This run uses the ASAP7 PDK with modified .lib files. The gates' delay, capacitance and power values were changed, so the results differ from those of the original ASAP7. The other PDK files (.lef, .gds, wire RC) are unchanged.

**config.mk**
```make
export PLATFORM = asap7
export DESIGN_NAME = pu_layer_sequencer
export DESIGN_NICKNAME = d
export VERILOG_FILES = /design/src/rtl/pu_layer_sequencer_pkg.sv /design/src/rtl/pu_layer_sequencer_loop_counter.sv /design/src/rtl/pu_layer_sequencer.sv
export SDC_FILE = /design/constraint.sdc
export NUM_CORES = 1
export LEC_CHECK = 0
export BC_NLDM_LIB_FILES = /design/modified/asap7sc7p5t_AO_RVT_FF_nldm_211120.lib /design/modified/asap7sc7p5t_INVBUF_RVT_FF_nldm_220122.lib /design/modified/asap7sc7p5t_OA_RVT_FF_nldm_211120.lib /design/modified/asap7sc7p5t_SIMPLE_RVT_FF_nldm_211120.lib /design/modified/asap7sc7p5t_SEQ_RVT_FF_nldm_220123.lib
export BUFFER_PORTS_ARGS = -buffer_cell BUFx2_ASAP7_75t_R
export CORE_ASPECT_RATIO = 0.5
export CORE_MARGIN = 1
export CORE_UTILIZATION = 60
export CORNER = BC
export DETAILED_ROUTE_END_ITERATION = 10
export HOLD_SLACK_MARGIN = 8.0
export PLACE_DENSITY = 0.86
export SETUP_SLACK_MARGIN = 2.0
export SLEW_MARGIN = 15
export SYNTH_ARGS = -nofsm -noshare
export SYNTH_HDL_FRONTEND = slang
export SYNTH_SLANG_ARGS = --single-unit
```
**constraint.sdc**
```tcl
# times in ps, capacitances in fF
create_clock -name clk -period 520 [get_ports clk]
set_input_delay 104 -clock clk [delete_from_list [all_inputs] [get_ports clk]]
set_output_delay 104 -clock clk [all_outputs]
set_load 5 [all_outputs]
```
**src/rtl/pu_layer_sequencer_pkg.sv**
```systemverilog
// Shared state encoding and defaults for the PU layer sequencer.
package pu_layer_sequencer_pkg;

  localparam int STATE_WIDTH = 3;
  localparam int PU_MAX_LAYERS = 8;

  typedef enum logic [STATE_WIDTH-1:0] {
    S_IDLE  = 3'd0,
    S_CFG   = 3'd1,
    S_ISSUE = 3'd2,
    S_WAIT  = 3'd3,
    S_NEXT  = 3'd4,
    S_DONE  = 3'd5
  } pu_state_e;

endpackage

```
**src/rtl/pu_layer_sequencer_loop_counter.sv**
```systemverilog
// Clear/increment loop counter with a terminal-match flag.
module pu_loop_counter #(
  parameter int W = 16
) (
  input  logic         clk,
  input  logic         rst_n,
  input  logic         clr,
  input  logic         inc,
  input  logic [W-1:0] term,
  output logic [W-1:0] cnt,
  output logic         at_term
);

  logic [W-1:0] cnt_q;
  logic [W-1:0] cnt_d;

  always_comb begin
    cnt_d = cnt_q;
    if (clr)
      cnt_d = '0;
    else if (inc)
      cnt_d = cnt_q + 1'b1;
  end

  always_ff @(posedge clk or negedge rst_n) begin
    if (!rst_n)
      cnt_q <= '0;
    else
      cnt_q <= cnt_d;
  end

  assign cnt = cnt_q;
  assign at_term = (cnt_q == term);

endmodule

```
**src/rtl/pu_layer_sequencer.sv**
```systemverilog
// Layer/tile run sequencer between host control and the PE array.
module pu_layer_sequencer
  import pu_layer_sequencer_pkg::*;
#(
  parameter int LAYER_PARAM_WIDTH = 10,
  parameter int TILE_CNT_WIDTH = 16,
  parameter int MAX_LAYERS = PU_MAX_LAYERS
) (
  input  logic                         clk,
  input  logic                         reset,
  input  logic                         start,
  input  logic                         abort,
  input  logic [LAYER_PARAM_WIDTH-1:0] num_layers,
  output logic                         cfg_req,
  output logic [LAYER_PARAM_WIDTH-1:0] cfg_layer,
  input  logic                         cfg_valid,
  input  logic [TILE_CNT_WIDTH-1:0]    cfg_num_tiles,
  output logic                         tile_start,
  output logic [TILE_CNT_WIDTH-1:0]    tile_idx,
  input  logic                         tile_done,
  output logic [LAYER_PARAM_WIDTH-1:0] layer_idx,
  output logic [STATE_WIDTH-1:0]       state,
  output logic                         busy,
  output logic                         done
);

  localparam logic [LAYER_PARAM_WIDTH-1:0] MAX_L =
    LAYER_PARAM_WIDTH'(MAX_LAYERS);

  pu_state_e state_q, state_d;
  logic [LAYER_PARAM_WIDTH-1:0] layers_lat_q, layers_lat_d;
  logic [TILE_CNT_WIDTH-1:0]    tiles_lat_q, tiles_lat_d;
  logic zero_done_q, zero_done_d;

  logic t_clr, t_inc, t_last;
  logic l_clr, l_inc, l_last;

  pu_loop_counter #(.W(TILE_CNT_WIDTH)) u_tile_cnt (
    .clk     (clk),
    .rst_n   (reset),
    .clr     (t_clr),
    .inc     (t_inc),
    .term    (tiles_lat_q - 1'b1),
    .cnt     (tile_idx),
    .at_term (t_last)
  );

  pu_loop_counter #(.W(LAYER_PARAM_WIDTH)) u_layer_cnt (
    .clk     (clk),
    .rst_n   (reset),
    .clr     (l_clr),
    .inc     (l_inc),
    .term    (layers_lat_q - 1'b1),
    .cnt     (layer_idx),
    .at_term (l_last)
  );

  always_comb begin
    state_d      = state_q;
    layers_lat_d = layers_lat_q;
    tiles_lat_d  = tiles_lat_q;
    zero_done_d  = 1'b0;
    t_clr = 1'b0;
    t_inc = 1'b0;
    l_clr = 1'b0;
    l_inc = 1'b0;
    case (state_q)
      S_IDLE: begin
        if (start) begin
          if (num_layers == '0) begin
            zero_done_d = 1'b1;
          end else begin
            layers_lat_d = (num_layers > MAX_L) ? MAX_L : num_layers;
            t_clr   = 1'b1;
            l_clr   = 1'b1;
            state_d = S_CFG;
          end
        end
      end
      S_CFG: begin
        if (cfg_valid) begin
          tiles_lat_d = cfg_num_tiles;
          state_d = (cfg_num_tiles == '0) ? S_NEXT : S_ISSUE;
        end
      end
      S_ISSUE: state_d = S_WAIT;
      S_WAIT: begin
        if (tile_done) begin
          if (t_last) begin
            state_d = S_NEXT;
          end else begin
            t_inc   = 1'b1;
            state_d = S_ISSUE;
          end
        end
      end
      S_NEXT: begin
        if (l_last) begin
          state_d = S_DONE;
        end else begin
          l_inc   = 1'b1;
          t_clr   = 1'b1;
          state_d = S_CFG;
        end
      end
      S_DONE: state_d = S_IDLE;
      default: begin
        t_clr   = 1'b1;
        l_clr   = 1'b1;
        state_d = S_IDLE;
      end
    endcase
    // Abort wins over any transition chosen above.
    if (abort && state_q != S_IDLE) begin
      state_d      = S_IDLE;
      layers_lat_d = '0;
      tiles_lat_d  = '0;
      t_clr = 1'b1;
      t_inc = 1'b0;
      l_clr = 1'b1;
      l_inc = 1'b0;
    end
  end

  always_ff @(posedge clk or negedge reset) begin
    if (!reset) begin
      state_q      <= S_IDLE;
      layers_lat_q <= '0;
      tiles_lat_q  <= '0;
      zero_done_q  <= 1'b0;
    end else begin
      state_q      <= state_d;
      layers_lat_q <= layers_lat_d;
      tiles_lat_q  <= tiles_lat_d;
      zero_done_q  <= zero_done_d;
    end
  end

  assign state      = state_q;
  assign busy       = (state_q != S_IDLE);
  assign cfg_req    = (state_q == S_CFG);
  assign cfg_layer  = layer_idx;
  assign tile_start = (state_q == S_ISSUE);
  assign done       = (state_q == S_DONE) | zero_done_q;

endmodule

```
**asap7_excerpts/config.mk**
```make
# Excerpt of asap7/config.mk
# The design's config.mk overrides what is set with ?=.
export DONT_USE_CELLS          = *x1p*_ASAP7* *xp*_ASAP7*
export DONT_USE_CELLS          += SDF* ICG*
export MIN_ROUTING_LAYER       ?= M2
export MIN_CLK_ROUTING_LAYER   ?= M4
export MAX_ROUTING_LAYER       ?= M7
```
**asap7_excerpts/tech.lef**
```lef
# Excerpt of asap7/lef/asap7_tech_1x_201209.lef
LAYER M1
  TYPE ROUTING ;
  DIRECTION VERTICAL ;
  PITCH 0.036 ;
  WIDTH 0.018 ;
END M1
LAYER M2
  TYPE ROUTING ;
  DIRECTION HORIZONTAL ;
  WIDTH 0.018 ;
  PITCH 0.045 0.036 ;
END M2
LAYER M3
  TYPE ROUTING ;
  DIRECTION VERTICAL ;
  PITCH 0.036 ;
  WIDTH 0.018 ;
END M3
LAYER M4
  TYPE ROUTING ;
  DIRECTION HORIZONTAL ;
  PITCH 0.048 ;
  WIDTH 0.024 ;
END M4
LAYER M5
  TYPE ROUTING ;
  DIRECTION VERTICAL ;
  PITCH 0.048 ;
  WIDTH 0.024 ;
END M5
LAYER M6
  TYPE ROUTING ;
  DIRECTION HORIZONTAL ;
  PITCH 0.064 ;
  WIDTH 0.032 ;
END M6
LAYER M7
  TYPE ROUTING ;
  DIRECTION VERTICAL ;
  PITCH 0.064 ;
  WIDTH 0.032 ;
  TYPE ROUTING ;
  DIRECTION VERTICAL ;
END M7
# Excerpt of asap7/lef/asap7sc7p5t_28_R_1x_220121a.lef
SITE asap7sc7p5t
  CLASS CORE ;
  SIZE 0.054 BY 0.270 ;
END asap7sc7p5t
```
**asap7_excerpts/setRC.tcl**
```tcl
# Excerpt of asap7/setRC.tcl
# Resistance in kohm and capacitance in fF, per um of wire. Final timing uses extracted values instead.
set_layer_rc -layer M2 -resistance 4.62311E-02 -capacitance 1.84542E-01
set_layer_rc -layer M3 -resistance 3.63251E-02 -capacitance 1.53955E-01
set_layer_rc -layer M4 -resistance 2.03083E-02 -capacitance 1.89434E-01
set_layer_rc -layer M5 -resistance 1.93005E-02 -capacitance 1.71593E-01
set_layer_rc -layer M6 -resistance 1.18619E-02 -capacitance 1.76146E-01
set_layer_rc -layer M7 -resistance 1.25311E-02 -capacitance 1.47030E-01
set_wire_rc -signal -resistance 3.23151E-02 -capacitance 1.73323E-01
set_wire_rc -clock -resistance 5.13971E-02 -capacitance 1.44549E-01
```
**asap7_excerpts/modified/cells.lib**
```liberty
/* modified .lib (not the original values) */
/* An excerpt, not the whole library; the values are the modified ones that the flow read. It holds,
   for a selection of cell families, the type with the most total area after synthesis of run 1.
   Some cells of the worst setup path after synthesis of run 1 are included. Some of that path's
   arcs have their delay table, with only the index points near the path's slews and loads. Of an
   arc's conditions, only those that set its delay on the path are kept. The other tables are
   samples, cut to their first index points. Units and nominal conditions, the same in each file,
   are given once. Other cells, attributes and tables are omitted. */
/* /design/modified/asap7sc7p5t_AO_RVT_FF_nldm_211120.lib (modified) */
library (asap7sc7p5t_AO_RVT_FF_nldm_211120) {
  delay_model : table_lookup;
  capacitive_load_unit (1,ff);
  leakage_power_unit : "1pW";
  time_unit : "1ps";
  voltage_unit : "1V";
  nom_voltage : 0.77;
  lu_table_template (delay_template_7x7_x1) {
    variable_1 : input_net_transition;
    variable_2 : total_output_net_capacitance;
  }
  cell (AO22x1_ASAP7_75t_R) {
    area : 0.13122;
    leakage_power () {
      value : 82.6592;
    }
    pin (Y) {
      direction : output;
      function : "(A1 * A2) + (B1 * B2)";
      max_capacitance : 46.08;
    }
    pin (A1) {
      direction : input;
      capacitance : 0.340399;
      rise_capacitance : 0.340399;
      fall_capacitance : 0.340207;
    }
    pin (A2) {
      direction : input;
      capacitance : 0.369896;
      rise_capacitance : 0.365355;
      fall_capacitance : 0.369896;
    }
    pin (B1) {
      direction : input;
      capacitance : 0.360379;
      rise_capacitance : 0.360379;
      fall_capacitance : 0.356121;
    }
    pin (B2) {
      direction : input;
      capacitance : 0.382226;
      rise_capacitance : 0.382226;
      fall_capacitance : 0.381753;
    }
  }
  cell (AOI21x1_ASAP7_75t_R) {
    area : 0.11664;
    pin (Y) {
      direction : output;
      function : "(!A1 * !B) + (!A2 * !B)";
      max_capacitance : 23.04;
      timing () {
        related_pin : "B";
        timing_sense : negative_unate;
        timing_type : combinational;
        when : "(A1 * !A2)";
        cell_rise (delay_template_7x7_x1) {
          index_1 ("10, 20, 40");
          index_2 ("0.36, 0.72");
          values ( \
            "6.52052, 7.32612", \
            "8.19469, 9.26988", \
            "10.4833, 11.8686" \
          );
        }
      }
    }
    pin (A1) {
      direction : input;
      capacitance : 1.01663;
      rise_capacitance : 1.00309;
      fall_capacitance : 1.01663;
    }
    pin (A2) {
      direction : input;
      capacitance : 0.893611;
      rise_capacitance : 0.892849;
      fall_capacitance : 0.893611;
    }
    pin (B) {
      direction : input;
      capacitance : 1.01813;
      rise_capacitance : 1.01813;
      fall_capacitance : 1.01609;
    }
  }
}
/* /design/modified/asap7sc7p5t_INVBUF_RVT_FF_nldm_220122.lib (modified) */
library (asap7sc7p5t_INVBUF_RVT_FF_nldm_211120) {
  lu_table_template (delay_template_7x7_x1) {
    variable_1 : input_net_transition;
    variable_2 : total_output_net_capacitance;
  }
  power_lut_template (power_template_7x7_x1) {
    variable_1 : input_transition_time;
    variable_2 : total_output_net_capacitance;
  }
  cell (BUFx2_ASAP7_75t_R) {
    area : 0.0729;
    leakage_power () {
      value : 74.8016;
    }
    pin (Y) {
      direction : output;
      function : "A";
      max_capacitance : 92.16;
    }
    pin (A) {
      direction : input;
      capacitance : 0.652057;
      rise_capacitance : 0.652057;
      fall_capacitance : 0.651678;
    }
  }
  cell (BUFx3_ASAP7_75t_R) {
    area : 0.08748;
    pin (Y) {
      direction : output;
      function : "A";
      max_capacitance : 92.16;
      timing () {
        related_pin : "A";
        timing_sense : positive_unate;
        timing_type : combinational;
        cell_rise (delay_template_7x7_x1) {
          index_1 ("5, 10");
          index_2 ("2.88, 5.76, 11.52");
          values ( \
            "13.8015, 16.8152, 22.3425", \
            "15.3687, 18.371, 23.8904" \
          );
        }
      }
    }
    pin (A) {
      direction : input;
      capacitance : 0.78367;
      rise_capacitance : 0.783504;
      fall_capacitance : 0.78367;
    }
  }
  cell (INVx1_ASAP7_75t_R) {
    area : 0.04374;
    leakage_power () {
      value : 52.5121;
    }
    pin (Y) {
      direction : output;
      function : "!A";
      max_capacitance : 46.08;
      timing () {
        related_pin : "A";
        timing_sense : negative_unate;
        timing_type : combinational;
        cell_rise (delay_template_7x7_x1) {
          index_1 ("5, 10, 20");
          index_2 ("0.72, 1.44");
          values ( \
            "4.68473, 6.46604", \
            "6.01789, 7.98289", \
            "7.90457, 10.5147" \
          );
        }
      }
      internal_power () {
        related_pin : "A";
        rise_power (power_template_7x7_x1) {
          index_1 ("5, 10, 20");
          index_2 ("0.72, 1.44, 2.88");
          values ( \
            "0.259149, 0.2669, 0.273259", \
            "0.249516, 0.254181, 0.258902", \
            "0.252881, 0.254704, 0.256224" \
          );
        }
      }
    }
    pin (A) {
      direction : input;
      capacitance : 0.834134;
      rise_capacitance : 0.834087;
      fall_capacitance : 0.834134;
    }
  }
}
/* /design/modified/asap7sc7p5t_OA_RVT_FF_nldm_211120.lib (modified) */
library (asap7sc7p5t_OA_RVT_FF_nldm_211120) {
  lu_table_template (delay_template_7x7_x1) {
    variable_1 : input_net_transition;
    variable_2 : total_output_net_capacitance;
  }
  cell (OA211x2_ASAP7_75t_R) {
    area : 0.11664;
    pin (Y) {
      direction : output;
      function : "(A1 * B * C) + (A2 * B * C)";
      max_capacitance : 92.16;
      timing () {
        related_pin : "C";
        timing_sense : positive_unate;
        timing_type : combinational;
        when : "(A1 * !A2 * B)";
        cell_rise (delay_template_7x7_x1) {
          index_1 ("10, 20, 40");
          index_2 ("2.88, 5.76");
          values ( \
            "19.5538, 23.4718", \
            "20.6554, 24.5649", \
            "22.4334, 26.395" \
          );
        }
      }
    }
    pin (A1) {
      direction : input;
      capacitance : 0.579048;
      rise_capacitance : 0.574204;
      fall_capacitance : 0.579048;
    }
    pin (A2) {
      direction : input;
      capacitance : 0.610348;
      rise_capacitance : 0.609972;
      fall_capacitance : 0.610348;
    }
    pin (B) {
      direction : input;
      capacitance : 0.467608;
      rise_capacitance : 0.467608;
      fall_capacitance : 0.460411;
    }
    pin (C) {
      direction : input;
      capacitance : 0.478569;
      rise_capacitance : 0.478569;
      fall_capacitance : 0.469882;
    }
  }
  cell (OAI21x1_ASAP7_75t_R) {
    area : 0.11664;
    leakage_power () {
      value : 102.564;
    }
    pin (Y) {
      direction : output;
      function : "(!A1 * !A2) + (!B)";
      max_capacitance : 46.08;
    }
    pin (A1) {
      direction : input;
      capacitance : 1.32595;
      rise_capacitance : 1.32595;
      fall_capacitance : 1.31066;
    }
    pin (A2) {
      direction : input;
      capacitance : 1.15444;
      rise_capacitance : 1.15304;
      fall_capacitance : 1.15444;
    }
    pin (B) {
      direction : input;
      capacitance : 1.47541;
      rise_capacitance : 1.47475;
      fall_capacitance : 1.47541;
    }
  }
}
/* /design/modified/asap7sc7p5t_SIMPLE_RVT_FF_nldm_211120.lib (modified) */
library (asap7sc7p5t_SIMPLE_RVT_FF_nldm_250407) {
  lu_table_template (delay_template_7x7) {
    variable_1 : input_net_transition;
    variable_2 : total_output_net_capacitance;
  }
  power_lut_template (power_template_7x7) {
    variable_1 : input_transition_time;
    variable_2 : total_output_net_capacitance;
  }
  cell (AND2x2_ASAP7_75t_R) {
    area : 0.08748;
    pin (Y) {
      direction : output;
      function : "(A * B)";
      max_capacitance : 92.16;
      timing () {
        related_pin : "A";
        timing_sense : positive_unate;
        timing_type : combinational;
        cell_rise (delay_template_7x7) {
          index_1 ("10, 20");
          index_2 ("1.44, 2.88");
          values ( \
            "9.69575, 11.2506", \
            "10.7785, 12.3415" \
          );
        }
      }
    }
    pin (A) {
      direction : input;
      capacitance : 0.706909;
      rise_capacitance : 0.706909;
      fall_capacitance : 0.692795;
    }
    pin (B) {
      direction : input;
      capacitance : 0.721264;
      rise_capacitance : 0.720174;
      fall_capacitance : 0.721264;
    }
  }
  cell (AND3x1_ASAP7_75t_R) {
    area : 0.08748;
    cell_leakage_power : 62.5478;
    leakage_power () {
      value : 62.5478;
    }
    pin (Y) {
      direction : output;
      function : "(A * B * C)";
      max_capacitance : 46.08;
    }
    pin (A) {
      direction : input;
      capacitance : 0.816653;
      rise_capacitance : 0.815527;
      fall_capacitance : 0.816653;
    }
    pin (B) {
      direction : input;
      capacitance : 0.765559;
      rise_capacitance : 0.765559;
      fall_capacitance : 0.751595;
    }
    pin (C) {
      direction : input;
      capacitance : 0.806771;
      rise_capacitance : 0.806771;
      fall_capacitance : 0.791848;
    }
  }
  cell (NAND2x1_ASAP7_75t_R) {
    area : 0.08748;
    cell_leakage_power : 62.7996;
    leakage_power () {
      value : 62.7996;
    }
    pin (Y) {
      direction : output;
      function : "(!A) + (!B)";
      max_capacitance : 46.08;
      timing () {
        related_pin : "B";
        timing_sense : negative_unate;
        timing_type : combinational;
        cell_rise (delay_template_7x7) {
          index_1 ("5, 10, 20");
          index_2 ("1.44, 2.88");
          values ( \
            "5.31974, 7.85741", \
            "6.34649, 8.88973", \
            "8.2176, 11.0495" \
          );
        }
      }
    }
    pin (A) {
      direction : input;
      capacitance : 0.895553;
      rise_capacitance : 0.895553;
      fall_capacitance : 0.867607;
    }
    pin (B) {
      direction : input;
      capacitance : 0.896856;
      rise_capacitance : 0.89552;
      fall_capacitance : 0.896856;
    }
  }
  cell (NOR2x1_ASAP7_75t_R) {
    area : 0.08748;
    cell_leakage_power : 45.4142;
    leakage_power () {
      value : 45.4142;
    }
    pin (Y) {
      direction : output;
      function : "(!A * !B)";
      max_capacitance : 46.08;
      timing () {
        related_pin : "A";
        timing_sense : negative_unate;
        timing_type : combinational;
        cell_rise (delay_template_7x7) {
          index_1 ("5, 10, 20");
          index_2 ("0.72, 1.44, 2.88");
          values ( \
            "6.86443, 8.7756, 12.5136", \
            "8.09743, 10.0696, 13.8263", \
            "9.68593, 12.0373, 16.2116" \
          );
        }
      }
    }
    pin (A) {
      direction : input;
      capacitance : 1.22017;
      rise_capacitance : 1.17908;
      fall_capacitance : 1.22017;
    }
    pin (B) {
      direction : input;
      capacitance : 1.23669;
      rise_capacitance : 1.23669;
      fall_capacitance : 1.2345;
    }
  }
  cell (OR2x2_ASAP7_75t_R) {
    area : 0.08748;
    pin (Y) {
      direction : output;
      function : "(A) + (B)";
      max_capacitance : 92.16;
      timing () {
        related_pin : "A";
        timing_sense : positive_unate;
        timing_type : combinational;
        cell_fall (delay_template_7x7) {
          index_1 ("5, 10");
          index_2 ("1.44, 2.88, 5.76");
          values ( \
            "9.30731, 10.6833, 12.9767", \
            "9.97142, 11.3463, 13.6427" \
          );
        }
      }
    }
    pin (A) {
      direction : input;
      capacitance : 0.637272;
      rise_capacitance : 0.623277;
      fall_capacitance : 0.637272;
    }
    pin (B) {
      direction : input;
      capacitance : 0.634967;
      rise_capacitance : 0.634967;
      fall_capacitance : 0.634333;
    }
  }
  cell (OR4x1_ASAP7_75t_R) {
    area : 0.10206;
    cell_leakage_power : 71.7046;
    leakage_power () {
      value : 71.7046;
    }
    pin (Y) {
      direction : output;
      function : "(A) + (B) + (C) + (D)";
      max_capacitance : 46.08;
    }
    pin (A) {
      direction : input;
      capacitance : 0.729192;
      rise_capacitance : 0.729192;
      fall_capacitance : 0.727472;
    }
    pin (B) {
      direction : input;
      capacitance : 0.681146;
      rise_capacitance : 0.66838;
      fall_capacitance : 0.681146;
    }
    pin (C) {
      direction : input;
      capacitance : 0.679691;
      rise_capacitance : 0.665629;
      fall_capacitance : 0.679691;
    }
    pin (D) {
      direction : input;
      capacitance : 0.699792;
      rise_capacitance : 0.684504;
      fall_capacitance : 0.699792;
    }
  }
  cell (TIEHIx1_ASAP7_75t_R) {
    area : 0.04374;
    cell_leakage_power : 1.58267;
    leakage_power () {
      value : 1.58267;
    }
    pin (H) {
      direction : output;
      function : "1";
    }
  }
  cell (XNOR2x2_ASAP7_75t_R) {
    area : 0.16038;
    cell_leakage_power : 254.702;
    leakage_power () {
      value : 254.702;
    }
    pin (Y) {
      direction : output;
      function : "(A * B) + (!A * !B)";
      max_capacitance : 92.16;
      timing () {
        related_pin : "A";
        timing_sense : non_unate;
        timing_type : combinational;
        cell_rise (delay_template_7x7) {
          index_1 ("5, 10, 20");
          index_2 ("1.44, 2.88, 5.76");
          values ( \
            "12.4412, 13.8016, 16.2441", \
            "13.1344, 14.4981, 16.9381", \
            "14.3477, 15.7097, 18.156" \
          );
        }
      }
      internal_power () {
        related_pin : "B";
        rise_power (power_template_7x7) {
          index_1 ("5, 10");
          index_2 ("1.44, 2.88, 5.76");
          values ( \
            "1.94752, 1.97825, 2.00433", \
            "1.92891, 1.95781, 1.98548" \
          );
        }
      }
    }
    pin (A) {
      direction : input;
      capacitance : 1.37444;
      rise_capacitance : 1.3663;
      fall_capacitance : 1.37444;
    }
    pin (B) {
      direction : input;
      capacitance : 1.28821;
      rise_capacitance : 1.28821;
      fall_capacitance : 1.16614;
    }
  }
}
/* /design/modified/asap7sc7p5t_SEQ_RVT_FF_nldm_220123.lib (modified) */
library (asap7sc7p5t_SEQ_RVT_FF_nldm_220123) {
  lu_table_template (delay_template_7x7) {
    variable_1 : input_net_transition;
    variable_2 : total_output_net_capacitance;
  }
  power_lut_template (passive_power_template_7x1) {
    variable_1 : input_transition_time;
  }
  cell (DFFASRHQNx1_ASAP7_75t_R) {
    area : 0.37908;
    leakage_power () {
      value : 228.805;
    }
    pin (QN) {
      direction : output;
      function : "IQN";
      max_capacitance : 46.08;
      timing () {
        related_pin : "CLK";
        timing_sense : non_unate;
        timing_type : rising_edge;
        cell_rise (delay_template_7x7) {
          index_1 ("5, 10, 20");
          index_2 ("0.72, 1.44");
          values ( \
            "20.3191, 22.2617", \
            "21.1525, 23.1006", \
            "22.6417, 24.5901" \
          );
        }
      }
    }
    pin (CLK) {
      direction : input;
      capacitance : 0.442774;
      rise_capacitance : 0.442774;
      fall_capacitance : 0.442603;
      internal_power () {
        when : "(!D * !RESETN * !SETN * !QN)";
        rise_power (passive_power_template_7x1) {
          index_1 ("5, 10");
          values ( \
            "0.431505, 0.425261" \
          );
        }
      }
    }
    pin (D) {
      direction : input;
      capacitance : 0.548618;
      rise_capacitance : 0.548618;
      fall_capacitance : 0.54605;
    }
    pin (RESETN) {
      direction : input;
      capacitance : 0.70656;
      rise_capacitance : 0.70656;
      fall_capacitance : 0.704267;
    }
    pin (SETN) {
      direction : input;
      capacitance : 1.02472;
      rise_capacitance : 1.02266;
      fall_capacitance : 1.02472;
    }
    ff (IQN,IQNN) {
      clear : "!SETN";
      clocked_on : "CLK";
      next_state : "!D";
      preset : "!RESETN";
    }
  }
}
```
# results with the modified .lib
# --- Use of the excerpt's cells after synthesis of run 1 ---
synth_cell_usage:
  columns: ["cell_type", "count", "area_um2"]
  rows:
  - ["DFFASRHQNx1", 50, 18.954]
  - ["INVx1", 55, 2.406]
  - ["XNOR2x2", 15, 2.406]
  - ["AO22x1", 18, 2.362]
  - ["AND3x1", 23, 2.012]
  - ["OR4x1", 19, 1.939]
  - ["BUFx2", 16, 1.166]
  - ["NAND2x1", 13, 1.137]
  - ["AND2x2", 12, 1.050]
  - ["AOI21x1", 8, 0.933]
  - ["OAI21x1", 8, 0.933]
  - ["OA211x2", 7, 0.816]
  - ["NOR2x1", 9, 0.787]
  - ["OR2x2", 6, 0.525]
  - ["BUFx3", 4, 0.350]
  - ["TIEHIx1", 1, 0.044]
  - ["types not in the excerpt (20)", 103, 12.393]
  - ["total", 367, 50.214]

# --- Slew, load and delay along the worst setup path after synthesis of run 1 ---
# OpenSTA, ideal clock, no wires.
synth_path_start:
  path_kind: "input-to-reg"
  input_arrival_ps: 104.0
synth_arcs:
  columns: ["cell_type", "pins", "edges", "in_slew_ps", "fanout", "load_fF", "arc_delay_ps", "t_out_ps"]
  rows:
  - ["OR4x1", "D->Y", "fall->fall", 0.0, 2, 1.86, 16.2, 120.2]
  - ["OR2x2", "A->Y", "fall->fall", 8.8, 2, 1.06, 9.5, 129.7]
  - ["OR4x1", "D->Y", "fall->fall", 4.0, 4, 3.52, 19.4, 149.1]
  - ["NAND2x1", "B->Y", "fall->rise", 13.3, 4, 1.94, 7.9, 156.9]
  - ["OA211x2", "C->Y", "rise->rise", 11.9, 4, 3.02, 20.0, 176.9]
  - ["AND2x2", "A->Y", "rise->rise", 12.5, 4, 2.22, 10.8, 187.7]
  - ["BUFx3", "A->Y", "rise->rise", 6.7, 10, 8.71, 20.2, 207.9]
  - ["OAI21x1", "B->Y", "rise->fall", 21.2, 1, 1.02, 8.8, 216.6]
  - ["AOI21x1", "B->Y", "fall->rise", 10.4, 1, 0.55, 7.0, 223.6]
synth_path_end:
  t_arrival_ps: 223.6
  required_ps: 511.9
  slack_ps: 288.2

# results with the modified .lib
==> results of run 1 <==
[cell usage after synthesis, drive strengths merged]
cell type	count
AND2	12
AND3	29
AND4	6
AND5	8
AO21	13
AO211	1
AO22	18
AO31	4
AO32	3
AOI21	8
AOI211	3
BUF	23
DFFASRHQN	50
INV	58
NAND2	13
NAND3	4
NOR2	10
NOR3	1
OA21	5
OA211	7
OA31	1
OAI21	8
OR2	6
OR3	22
OR4	19
OR5	6
TIEHI	1
XNOR2	18
XOR2	10
[area by class of cell]
type / instances / area [um2] / share of cell area
timing repair buffer: 74 / 5.39 / 0.0935
multi-input combinational: 235 / 26.7 / 0.462
inverter: 58 / 2.58 / 0.0447
tie: 50 / 2.19 / 0.0379
clock inverter: 1 / 0.0437 / 0.000758
tap: 46 / 1.34 / 0.0232
sequential: 50 / 19.0 / 0.329
clock buffer: 5 / 0.510 / 0.00885
[per-layer routing]
layer | global-route usage | vias to the layer above | part of all wire
M7 | 0 | - | 0
M6 | 0 | 0 | 0
M5 | 0.0336 | 0 | 0.051
M4 | 0.0350 | 55 | 0.14
M3 | 0.188 | 315 | 0.47
M2 | 0.212 | 2034 | 0.35
M1 | - | 1434 | -
[worst max-delay path: cells and delay by family, from the launching register on]
family        cells  cell delay (ps)
buf+inv           2               41
simple gates      1               19
flops             1               32
[flip-flops by register name (all words and copies together), names as in the netlist]
register and count:
tiles_lat_q 16, u_layer_cnt.cnt 10, layers_lat_q 4, state 3, zero_done_q 1, u_tile_cnt.cnt 16
[power by group]
group          leakage [nW]  switching (mW)  total [mW]  internal [mW]
sequential             6.10          0.0459       0.211          0.165
combinational          27.4           0.187       0.470          0.283
clock                 0.354          0.0404      0.0655         0.0251
[stage by stage]
step	utilization	instance area [um2]	instances	worst slack, ps	power [mW]
5_1_grt	0.720	57.7	519	271	0.767
3_3_place_gp	0.713	57.1	513	262	0.679
6_report	0.720	57.7	519	278	0.747
2_1_floorplan	-	52.4	416	288	0.647
3_5_place_dp	0.713	57.1	513	260	0.682
4_1_cts	0.720	57.7	519	278	0.746
[final timing paths]
path	slack, ps	start	cells after the start	to
setup / recovery	278	state[0]$_DFFE_PN0P_	3	cfg_req
hold / removal	29	u_tile_cnt.cnt[13]$_DFFE_PN0P_	1	u_tile_cnt.cnt[13]$_DFFE_PN0P_
setup reg to reg	326	tiles_lat_q[5]$_DFFE_PN0P_	8	u_tile_cnt.cnt[1]$_DFFE_PN0P_
hold reg to reg	29	u_tile_cnt.cnt[13]$_DFFE_PN0P_	1	u_tile_cnt.cnt[13]$_DFFE_PN0P_
max in group asynchronous	389	reset	1	tiles_lat_q[4]$_DFFE_PN0P_
min in group asynchronous	100	reset	1	u_layer_cnt.cnt[4]$_DFFE_PN0P_
[cell families (layout without fill, tap and decap cells)]
logic type      Yosys count  in the layout  synth area share
compound gates           71             71             0.179
buf+inv                  81            138            0.0903
other cells               1             50          0.000871
simple gates            136            136             0.262
xor+xnor                 28             28            0.0903
flops                    50             50             0.377
==> impl_metrics.xml, run 1 <==
<?xml version="1.0" encoding="UTF-8"?>
<metrics>
  <group name="cells_and_area">
    <metric name="final_nets" unit="">506</metric>
    <metric name="diodes_inserted" unit="">0</metric>
    <metric name="final_common_cell" unit="">BUFx2_ASAP7_75t_R</metric>
    <metric name="layout.cells.most_common_list" unit="">BUFx2_ASAP7_75t_R, INVx1_ASAP7_75t_R, DFFASRHQNx1_ASAP7_75t_R, TIEHIx1_ASAP7_75t_R, AND3x1_ASAP7_75t_R</metric>
    <metric name="fillers" unit="">447</metric>
    <metric name="drive_above_1_share" unit="">0.319</metric>
    <metric name="area.growth.synth_to_final" unit="%">14.9</metric>
  </group>
  <group name="run">
    <metric name="drv.max_cap_violation_count" unit="">0</metric>
  </group>
  <group name="detailed_routing">
    <metric name="post_drt_via_cell_ratio" unit="">7.39</metric>
    <metric name="detailroute.wirelength.m4" unit="um">132</metric>
    <metric name="drt_iter0_drc" unit="">83</metric>
    <metric name="m3RoutedLength" unit="um">452</metric>
    <metric name="wirelength_m2" unit="um">335</metric>
    <metric name="wire_per_inst" unit="um">1.87</metric>
    <metric name="vias_after_detailed_routing" unit="">3838</metric>
    <metric name="drt_first_pass_iters" unit="">4</metric>
    <metric name="drt_wl_total" unit="um">971</metric>
    <metric name="route.detailed.drc" unit="">0</metric>
    <metric name="postRouteAntennaNets" unit="">0</metric>
  </group>
  <group name="clock_tree">
    <metric name="ctsRootBufferMaster" unit="">BUFx4_ASAP7_75t_R</metric>
    <metric name="ctsLongestPathBuffers" unit="">2</metric>
    <metric name="clock_tree.htree_level_count" unit="">2</metric>
    <metric name="cts_post_setup_buffers_inserted" unit="">0</metric>
    <metric name="cts-buffers-inserted" unit="">5</metric>
    <metric name="cts_tree" unit="">built</metric>
    <metric name="cts_resized" unit="">0</metric>
    <metric name="cts_hold_repair.buffers" unit="">0</metric>
    <metric name="insertion_delay" unit="ps">45</metric>
    <metric name="clkSinkCount" unit="">50</metric>
    <metric name="clk_pin_slew_worst_paths" unit="ps">19</metric>
  </group>
  <group name="setup_path">
    <metric name="start_kind" unit="">flip-flop</metric>
    <metric name="path_max_fanout" unit="">6</metric>
    <metric name="critPathCaptureType" unit="">output port</metric>
    <metric name="critPathMaxStageDelay" unit="ps">32</metric>
    <metric name="worst-endpoint-required" unit="ps">416</metric>
    <metric name="worstSetupPathType" unit="">flip-flop to output port</metric>
    <metric name="critical_path.cell_chain" unit="">INVx1, AND3x1, BUFx2</metric>
    <metric name="cp.arrival" unit="ps">138</metric>
    <metric name="critical_path.slowest_cell" unit="">DFFASRHQNx1_ASAP7_75t_R</metric>
  </group>
  <group name="sta">
    <metric name="tightest_slew" unit="ps">162</metric>
    <metric name="slew_headroom" unit="">0.493</metric>
    <metric name="totalNegativeSetupSlack" unit="ps">0</metric>
    <metric name="finalCritPeriodShare" unit="">0.465</metric>
    <metric name="hold_violations" unit="">0</metric>
    <metric name="whs" unit="ps">29.4</metric>
    <metric name="finalWorstPathRequiredPeriod" unit="ps">242</metric>
    <metric name="unrepaired_setup_endpoints_after_global_routing" unit="">no</metric>
    <metric name="final-max-slew-violation-count" unit="">0</metric>
    <metric name="timing.final.setup_violations" unit="">0</metric>
    <metric name="skew" unit="ps">2.77</metric>
    <metric name="fmax" unit="MHz">4140</metric>
  </group>
  <group name="place">
    <metric name="buffers_added_on_ports" unit="">74</metric>
    <metric name="place.gp.congestion" unit="">0.553</metric>
    <metric name="dp.final_hpwl" unit="um">737</metric>
  </group>
  <group name="floorplan">
    <metric name="ioPinCount" unit="">75</metric>
    <metric name="initial_core_util" unit="">0.627</metric>
    <metric name="dieHeight" unit="um">8.47</metric>
    <metric name="std_cell_rows" unit="">23</metric>
    <metric name="width_of_the_chip" unit="um">14.9</metric>
    <metric name="design.core.area" unit="um2">80.1</metric>
    <metric name="die_area" unit="um2">127</metric>
  </group>
  <group name="global_routing">
    <metric name="wire_length_of_the_first_global_routing_pass" unit="mm">1.56</metric>
    <metric name="global_route.overflow_total" unit="">0</metric>
    <metric name="grt_start_max_net_pins" unit="">51</metric>
    <metric name="groute.usage.overall" unit="">0.0956</metric>
    <metric name="first_global_vias" unit="">3525</metric>
  </group>
  <group name="synthesis">
    <metric name="synth_seq_cells" unit="">50</metric>
    <metric name="netlist_instances" unit="">367</metric>
    <metric name="post_synth_num_cell_types" unit="">36</metric>
    <metric name="synth_top_cells_by_area" unit="">DFFASRHQNx1_ASAP7_75t_R, INVx1_ASAP7_75t_R, XNOR2x2_ASAP7_75t_R</metric>
    <metric name="netlist.area_leader.share" unit="">0.377</metric>
    <metric name="ys_seq_area_frac" unit="">0.377</metric>
    <metric name="synthDominantAreaCellType" unit="">DFFASRHQNx1_ASAP7_75t_R</metric>
    <metric name="mappedNetlistArea" unit="um2">50.2</metric>
    <metric name="post_synth.cell_area_avg" unit="um2">0.137</metric>
    <metric name="yosys_warnings" unit="">1</metric>
  </group>
  <group name="hold_path">
    <metric name="worstHoldPathType" unit="">flip-flop to flip-flop</metric>
  </group>
  <group name="pwr">
    <metric name="power_density" unit="nW/um2">12900</metric>
    <metric name="worst_case_vdd_ir_drop" unit="V">0.00652</metric>
    <metric name="total_leakage_power" unit="nW">33.9</metric>
  </group>
  <group name="run_status">
    <metric name="run_status" unit="">complete, no violations</metric>
  </group>
</metrics>
(Power assumes the default switching activity.)
==> run 2, diff against run 1 <==
--- a/config.mk
+++ b/config.mk
@@ -9,11 +9,11 @@
 export BUFFER_PORTS_ARGS = -buffer_cell BUFx2_ASAP7_75t_R
 export CORE_ASPECT_RATIO = 0.5
 export CORE_MARGIN = 1
-export CORE_UTILIZATION = 60
+export CORE_UTILIZATION = 56
 export CORNER = BC
 export DETAILED_ROUTE_END_ITERATION = 10
 export HOLD_SLACK_MARGIN = 8.0
-export PLACE_DENSITY = 0.86
+export PLACE_DENSITY = 0.82
 export SETUP_SLACK_MARGIN = 2.0
 export SLEW_MARGIN = 15
 export SYNTH_ARGS = -nofsm -noshare
==> constraint.sdc (replaced) <==
# times in ps, capacitances in fF
create_clock -name clk -period 240 [get_ports clk]
set_input_delay 48 -clock clk [delete_from_list [all_inputs] [get_ports clk]]
set_output_delay 48 -clock clk [all_outputs]
set_load 5 [all_outputs]
# results with the modified .lib
==> impl_metrics.xml, run 2 (synthesis gave the netlist of run 1 again) <==
<?xml version="1.0" encoding="UTF-8"?>
<metrics>
  <group name="run_status">
    <metric name="run_status" unit="">complete, no violations</metric>
  </group>
  <group name="place">
    <metric name="place.gp.congestion" unit="">0.554</metric>
    <metric name="detailed_place.area" unit="um2">57.3</metric>
    <metric name="buffers_added_on_ports" unit="">74</metric>
    <metric name="dp.final_hpwl" unit="um">748</metric>
  </group>
  <group name="floorplan">
    <metric name="initial_core_util" unit="">0.581</metric>
    <metric name="ioPinCount" unit="">75</metric>
    <metric name="dieHeight" unit="um">8.70</metric>
    <metric name="std_cell_rows" unit="">24</metric>
    <metric name="width_of_the_chip" unit="um">15.4</metric>
    <metric name="design.core.area" unit="um2">86.4</metric>
    <metric name="die_area" unit="um2">134</metric>
  </group>
  <group name="setup_path">
    <metric name="rr_startpoint" unit="">tiles_lat_q[1]$_DFFE_PN0P_</metric>
    <metric name="cp.arrival" unit="ps">230</metric>
    <metric name="timing.reg2reg.worst_path_depth" unit="">8</metric>
    <metric name="worst-endpoint-required" unit="ps">277</metric>
    <metric name="ff2ff_setup_slack" unit="ps">48</metric>
    <metric name="critPathCaptureType" unit="">flip-flop</metric>
    <metric name="worstSetupPathType" unit="">flip-flop to flip-flop</metric>
    <metric name="endpoint" unit="">u_tile_cnt.cnt[1]$_DFFE_PN0P_</metric>
    <metric name="path_max_fanout" unit="">13</metric>
    <metric name="timing.critical_path.from" unit="">tiles_lat_q[1]$_DFFE_PN0P_</metric>
    <metric name="critical_path.reg2reg.endpoint" unit="">u_tile_cnt.cnt[1]$_DFFE_PN0P_</metric>
    <metric name="start_kind" unit="">flip-flop</metric>
  </group>
  <group name="clock_tree">
    <metric name="ctsRootBufferMaster" unit="">BUFx4_ASAP7_75t_R</metric>
    <metric name="clkSinkCount" unit="">50</metric>
    <metric name="insertion_delay" unit="ps">45</metric>
    <metric name="cts-buffers-inserted" unit="">5</metric>
    <metric name="ctsLongestPathBuffers" unit="">2</metric>
    <metric name="clock_tree.htree_level_count" unit="">2</metric>
    <metric name="clk_pin_slew_worst_paths" unit="ps">19</metric>
    <metric name="cts_tree" unit="">built</metric>
    <metric name="cts_resized" unit="">0</metric>
    <metric name="cts_post_setup_buffers_inserted" unit="">0</metric>
    <metric name="cts_hold_repair.buffers" unit="">0</metric>
  </group>
  <group name="sta">
    <metric name="fmax" unit="MHz">5200</metric>
    <metric name="timing.final.setup_violations" unit="">0</metric>
    <metric name="final-max-slew-violation-count" unit="">0</metric>
    <metric name="skew" unit="ps">2.45</metric>
    <metric name="finalWorstPathRequiredPeriod" unit="ps">192</metric>
    <metric name="slew_headroom" unit="">0.440</metric>
    <metric name="totalNegativeSetupSlack" unit="ps">0</metric>
    <metric name="tightest_slew" unit="ps">179</metric>
    <metric name="hold_violations" unit="">0</metric>
    <metric name="unrepaired_setup_endpoints_after_global_routing" unit="">no</metric>
    <metric name="finalCritPeriodShare" unit="">0.802</metric>
  </group>
  <group name="detailed_routing">
    <metric name="postRouteAntennaNets" unit="">0</metric>
    <metric name="drt_wl_total" unit="um">984</metric>
    <metric name="drt_first_pass_iters" unit="">4</metric>
    <metric name="vias_after_detailed_routing" unit="">3879</metric>
    <metric name="post_drt_via_cell_ratio" unit="">7.42</metric>
    <metric name="wire_per_inst" unit="um">1.88</metric>
    <metric name="route.detailed.drc" unit="">0</metric>
    <metric name="drt_iter0_drc" unit="">80</metric>
  </group>
  <group name="pwr">
    <metric name="power_density" unit="nW/um2">28300</metric>
    <metric name="total_leakage_power" unit="nW">34.0</metric>
    <metric name="worst_case_vdd_ir_drop" unit="V">0.0131</metric>
  </group>
  <group name="cells_and_area">
    <metric name="layout.cells.most_common_list" unit="">BUFx2_ASAP7_75t_R, INVx1_ASAP7_75t_R, DFFASRHQNx1_ASAP7_75t_R, TIEHIx1_ASAP7_75t_R, AND3x1_ASAP7_75t_R</metric>
    <metric name="final_common_cell" unit="">BUFx2_ASAP7_75t_R</metric>
    <metric name="final_nets" unit="">507</metric>
    <metric name="area.growth.synth_to_final" unit="%">15.4</metric>
    <metric name="diodes_inserted" unit="">0</metric>
    <metric name="finalInstanceArea" unit="um2">57.9</metric>
    <metric name="fillers" unit="">490</metric>
    <metric name="drive_above_1_share" unit="">0.324</metric>
  </group>
  <group name="global_routing">
    <metric name="wire_length_of_the_first_global_routing_pass" unit="mm">1.62</metric>
    <metric name="global_route.overflow_total" unit="">0</metric>
    <metric name="first_global_vias" unit="">3546</metric>
    <metric name="groute.usage.overall" unit="">0.0902</metric>
    <metric name="grt_start_max_net_pins" unit="">51</metric>
  </group>
  <group name="run">
    <metric name="drv.max_cap_violation_count" unit="">0</metric>
  </group>
  <group name="hold_path">
    <metric name="worstHoldPathType" unit="">input port to flip-flop</metric>
  </group>
</metrics>
## run 2: changes by cell type in the layout (fill, tap and decap cells not counted), sizes merged
cell / delta
INV: -1
BUF: +3
## run 2: how the worst min path moves through the flow
stage,from,endpoint,slack [ps],cells past startpoint
3_3_place_gp,u_tile_cnt.cnt[13]$_DFFE_PN0P_,u_tile_cnt.cnt[13]$_DFFE_PN0P_,29,1
5_1_grt,cfg_num_tiles[9],tiles_lat_q[9]$_DFFE_PN0P_,17,2
3_5_place_dp,u_tile_cnt.cnt[13]$_DFFE_PN0P_,u_tile_cnt.cnt[13]$_DFFE_PN0P_,29,1
2_1_floorplan,u_tile_cnt.cnt[13]$_DFFE_PN0P_,u_tile_cnt.cnt[13]$_DFFE_PN0P_,27,1
6_report,cfg_num_tiles[9],tiles_lat_q[9]$_DFFE_PN0P_,19,2
4_1_cts,cfg_num_tiles[9],tiles_lat_q[9]$_DFFE_PN0P_,18,2
## run 2: worst max-delay path, stage by stage, from the launching register on
cell and delay, ps:
DFFASRHQNx1_ASAP7_75t_R 36, AND3x2_ASAP7_75t_R 20, AND5x1_ASAP7_75t_R 21, XNOR2x2_ASAP7_75t_R 15, AOI21x1_ASAP7_75t_R 6, AO211x2_ASAP7_75t_R 23
OA21x2_ASAP7_75t_R 27, AO21x1_ASAP7_75t_R 14, OA211x2_ASAP7_75t_R 15
## run 2: layout make-up
type | count | area (um2) | share of cell area
Multi-Input combinational cell | 235 | 26.7 | 0.460
Sequential cell | 50 | 19.0 | 0.327
Timing Repair Buffer | 75 | 5.48 | 0.0946
Inverter | 58 | 2.58 | 0.0445
Tie cell | 50 | 2.19 | 0.0377
Tap cell | 48 | 1.40 | 0.0242
Clock buffer | 7 | 0.656 | 0.0113
## run 2: per-stage QoR
stage / total power [mW] / utilization / std cells / setup WS, ps / hold slack (ps)
6_report: 1.64 / 0.670 / 523 / 47.6 / 18.7
3_3_place_gp: 1.48 / 0.663 / 516 / 49.4 / 28.8
5_1_grt: 1.68 / 0.670 / 523 / 45.0 / 17.4
4_1_cts: 1.63 / 0.670 / 523 / 51.0 / 18.5
3_5_place_dp: 1.48 / 0.663 / 516 / 48.1 / 28.8
2_1_floorplan: 1.40 / - / 416 / 54.0 / 26.7
## run 2: where the power goes
part,switching (mW),internal [mW]
clock,0.0902,0.0639
combinational,0.409,0.618
sequential,0.0990,0.358
total,0.598,1.04
## run 2: metal layers
layer / vias to the layer above / part of all wire / GRT usage / wire length (um)
M1: 1438 / - / - / -
M2: 2092 / 0.38 / 0.208 / 372
M3: 295 / 0.47 / 0.173 / 462
M4: 54 / 0.10 / 0.0295 / 103
M5: 0 / 0.046 / 0.0313 / 45
M6: 0 / 0 / 0 / 0
M7: - / 0 / 0 / 0
==> run 3, diff against run 2 <==
==> constraint.sdc (replaced) <==
# times in ps, capacitances in fF
create_clock -name clk -period 200 [get_ports clk]
set_input_delay 40 -clock clk [delete_from_list [all_inputs] [get_ports clk]]
set_output_delay 40 -clock clk [all_outputs]
set_load 5 [all_outputs]
# results with the modified .lib
==> impl_metrics.xml, run 3 (synthesis gave the netlist of run 1 again) <==
<?xml version="1.0" encoding="UTF-8"?>
<metrics>
  <group name="run_status">
    <metric name="run_status" unit="">complete, no violations</metric>
  </group>
  <group name="setup_path">
    <metric name="worst-endpoint-required" unit="ps">237</metric>
    <metric name="cp.arrival" unit="ps">230</metric>
    <metric name="rr_startpoint" unit="">tiles_lat_q[1]$_DFFE_PN0P_</metric>
    <metric name="critical_path.cell_chain" unit="">AND3x2, AND5x1, XNOR2x2, AOI21x1, AO211x2, OA21x2, AO21x1, OA211x2</metric>
    <metric name="critical_path.reg2reg.endpoint" unit="">u_tile_cnt.cnt[1]$_DFFE_PN0P_</metric>
    <metric name="path_buf_inv" unit="">0</metric>
    <metric name="path_max_fanout" unit="">13</metric>
    <metric name="critPathMaxStageDelay" unit="ps">36</metric>
    <metric name="start_kind" unit="">flip-flop</metric>
    <metric name="worstSetupPathType" unit="">flip-flop to flip-flop</metric>
    <metric name="critical_path.slowest_cell" unit="">DFFASRHQNx1_ASAP7_75t_R</metric>
    <metric name="timing.reg2reg.worst_path_depth" unit="">8</metric>
    <metric name="category_of_cells_accounting_for_the_largest_share_of_critical_path_delay" unit="">compound AO/OA/AOI/OAI gates</metric>
    <metric name="critPathCaptureType" unit="">flip-flop</metric>
    <metric name="ff2ff_setup_slack" unit="ps">7</metric>
  </group>
  <group name="place">
    <metric name="detailed_place.area" unit="um2">57.4</metric>
    <metric name="place_ws" unit="ps">13.7</metric>
    <metric name="dp.final_hpwl" unit="um">759</metric>
    <metric name="place.gp.congestion" unit="">0.560</metric>
    <metric name="buffers_added_on_ports" unit="">74</metric>
    <metric name="placed_cells_incl_taps" unit="">517</metric>
  </group>
  <group name="clock_tree">
    <metric name="clkSinkCount" unit="">50</metric>
    <metric name="cts-buffers-inserted" unit="">5</metric>
    <metric name="ctsLongestPathBuffers" unit="">2</metric>
    <metric name="cts_resized" unit="">0</metric>
    <metric name="cts_post_setup_buffers_inserted" unit="">0</metric>
    <metric name="clk_pin_slew_worst_paths" unit="ps">20</metric>
    <metric name="ctsRootBufferMaster" unit="">BUFx4_ASAP7_75t_R</metric>
    <metric name="clock_tree.htree_level_count" unit="">2</metric>
    <metric name="insertion_delay" unit="ps">45</metric>
    <metric name="cts_tree" unit="">built</metric>
    <metric name="cts_hold_repair.buffers" unit="">0</metric>
  </group>
  <group name="sta">
    <metric name="hold_violations" unit="">0</metric>
    <metric name="timing.final.setup_violations" unit="">0</metric>
    <metric name="final-max-slew-violation-count" unit="">0</metric>
    <metric name="tightest_slew" unit="ps">87.1</metric>
    <metric name="whs" unit="ps">10.5</metric>
    <metric name="finalWorstPathRequiredPeriod" unit="ps">193</metric>
    <metric name="postLayoutSetupSlackWorst" unit="ps">7.01</metric>
    <metric name="unrepaired_setup_endpoints_after_global_routing" unit="">no</metric>
    <metric name="skew" unit="ps">3.12</metric>
    <metric name="slew_headroom" unit="">0.728</metric>
    <metric name="finalCritPeriodShare" unit="">0.965</metric>
    <metric name="totalNegativeSetupSlack" unit="ps">0</metric>
    <metric name="fmax" unit="MHz">5180</metric>
  </group>
  <group name="global_routing">
    <metric name="groute.usage.overall" unit="">0.0900</metric>
    <metric name="wire_length_of_the_first_global_routing_pass" unit="mm">1.60</metric>
    <metric name="global_route.overflow_total" unit="">0</metric>
    <metric name="grt_start_max_net_pins" unit="">28</metric>
    <metric name="first_global_vias" unit="">3526</metric>
  </group>
  <group name="pwr">
    <metric name="total_leakage_power" unit="nW">34.1</metric>
    <metric name="totalPowerFinal" unit="mW">1.96</metric>
    <metric name="worst_case_vdd_ir_drop" unit="V">0.0148</metric>
    <metric name="power_density" unit="nW/um2">33700</metric>
  </group>
  <group name="hold_path">
    <metric name="worstHoldPathCells" unit="">2</metric>
    <metric name="timing.hold.worst.start" unit="">cfg_num_tiles[0]</metric>
    <metric name="timing.hold.worst_endpoint" unit="">tiles_lat_q[0]$_DFFE_PN0P_</metric>
    <metric name="worstHoldPathType" unit="">input port to flip-flop</metric>
  </group>
  <group name="detailed_routing">
    <metric name="post_drt_via_cell_ratio" unit="">7.26</metric>
    <metric name="drt_wl_total" unit="um">978</metric>
    <metric name="wire_per_inst" unit="um">1.87</metric>
    <metric name="route.detailed.drc" unit="">0</metric>
    <metric name="vias_after_detailed_routing" unit="">3805</metric>
    <metric name="drt_iter0_drc" unit="">147</metric>
    <metric name="drt_first_pass_iters" unit="">3</metric>
    <metric name="postRouteAntennaNets" unit="">0</metric>
  </group>
  <group name="cells_and_area">
    <metric name="finalCoreUtilization" unit="">0.672</metric>
    <metric name="layoutNonFillerInstCount" unit="">524</metric>
    <metric name="drive_above_1_share" unit="">0.326</metric>
    <metric name="diodes_inserted" unit="">0</metric>
    <metric name="area.growth.synth_to_final" unit="%">15.7</metric>
    <metric name="layout.cells.most_common_list" unit="">BUFx2_ASAP7_75t_R, INVx1_ASAP7_75t_R, DFFASRHQNx1_ASAP7_75t_R, TIEHIx1_ASAP7_75t_R, AND3x1_ASAP7_75t_R</metric>
    <metric name="final_common_cell" unit="">BUFx2_ASAP7_75t_R</metric>
    <metric name="final_nets" unit="">508</metric>
    <metric name="finalInstanceArea" unit="um2">58.1</metric>
  </group>
  <group name="floorplan">
    <metric name="design.core.area" unit="um2">86.4</metric>
    <metric name="dieHeight" unit="um">8.70</metric>
    <metric name="width_of_the_chip" unit="um">15.4</metric>
    <metric name="std_cell_rows" unit="">24</metric>
    <metric name="ioPinCount" unit="">75</metric>
    <metric name="die_area" unit="um2">134</metric>
    <metric name="initial_core_util" unit="">0.581</metric>
  </group>
  <group name="run">
    <metric name="drv.max_cap_violation_count" unit="">0</metric>
  </group>
</metrics>
-- run 3: layout make-up --
class                           count  area (um2)
Fill cell                         482        28.3
Timing Repair Buffer               76        5.63
Tap cell                           48        1.40
Sequential cell                    50        19.0
Inverter                           58        2.58
Tie cell                           50        2.19
Clock buffer                        7       0.656
Multi-Input combinational cell    235        26.7
-- run 3: metal layers --
layer / vias to the layer above / part of all wire / track usage / wire length (um)
M2: 2046 / 0.38 / 0.212 / 373
M7: - / 0 / 0 / 0
M5: 0 / 0.046 / 0.0301 / 45
M4: 53 / 0.11 / 0.0281 / 111
M6: 0 / 0 / 0 / 0
M3: 267 / 0.46 / 0.170 / 447
M1: 1439 / - / - / -
-- run 3: worst max-delay path by stage --
stage | start | to | slack [ps] | cells past startpoint
after floorplan | u_layer_cnt.cnt[7]$_DFFE_PN0P_ | u_layer_cnt.cnt[8]$_DFFE_PN0P_ | 14 | 10
after global placement | tiles_lat_q[4]$_DFFE_PN0P_ | u_tile_cnt.cnt[1]$_DFFE_PN0P_ | 16 | 8
after detailed placement | tiles_lat_q[5]$_DFFE_PN0P_ | u_tile_cnt.cnt[1]$_DFFE_PN0P_ | 14 | 8
after CTS | tiles_lat_q[5]$_DFFE_PN0P_ | u_tile_cnt.cnt[1]$_DFFE_PN0P_ | 11 | 8
after global routing | tiles_lat_q[1]$_DFFE_PN0P_ | u_tile_cnt.cnt[1]$_DFFE_PN0P_ | 3 | 8
final | tiles_lat_q[1]$_DFFE_PN0P_ | u_tile_cnt.cnt[1]$_DFFE_PN0P_ | 7 | 8
-- run 3: worst register-to-register path, stage delays in order, from the launching register on --
cell and delay, ps:
DFFASRHQNx1_ASAP7_75t_R 36, AND3x2_ASAP7_75t_R 22, AND5x1_ASAP7_75t_R 22, XNOR2x2_ASAP7_75t_R 16
AOI21x1_ASAP7_75t_R 6, AO211x2_ASAP7_75t_R 22, OA21x2_ASAP7_75t_R 28, AO21x1_ASAP7_75t_R 18
OA211x2_ASAP7_75t_R 15
-- run 3: where the power goes --
part | total, mW | internal (mW) | switching (mW)
sequential | 0.546 | 0.429 | 0.118
combinational | 1.23 | 0.742 | 0.485
clock | 0.183 | 0.0767 | 0.107
total | 1.96 | 1.25 | 0.709
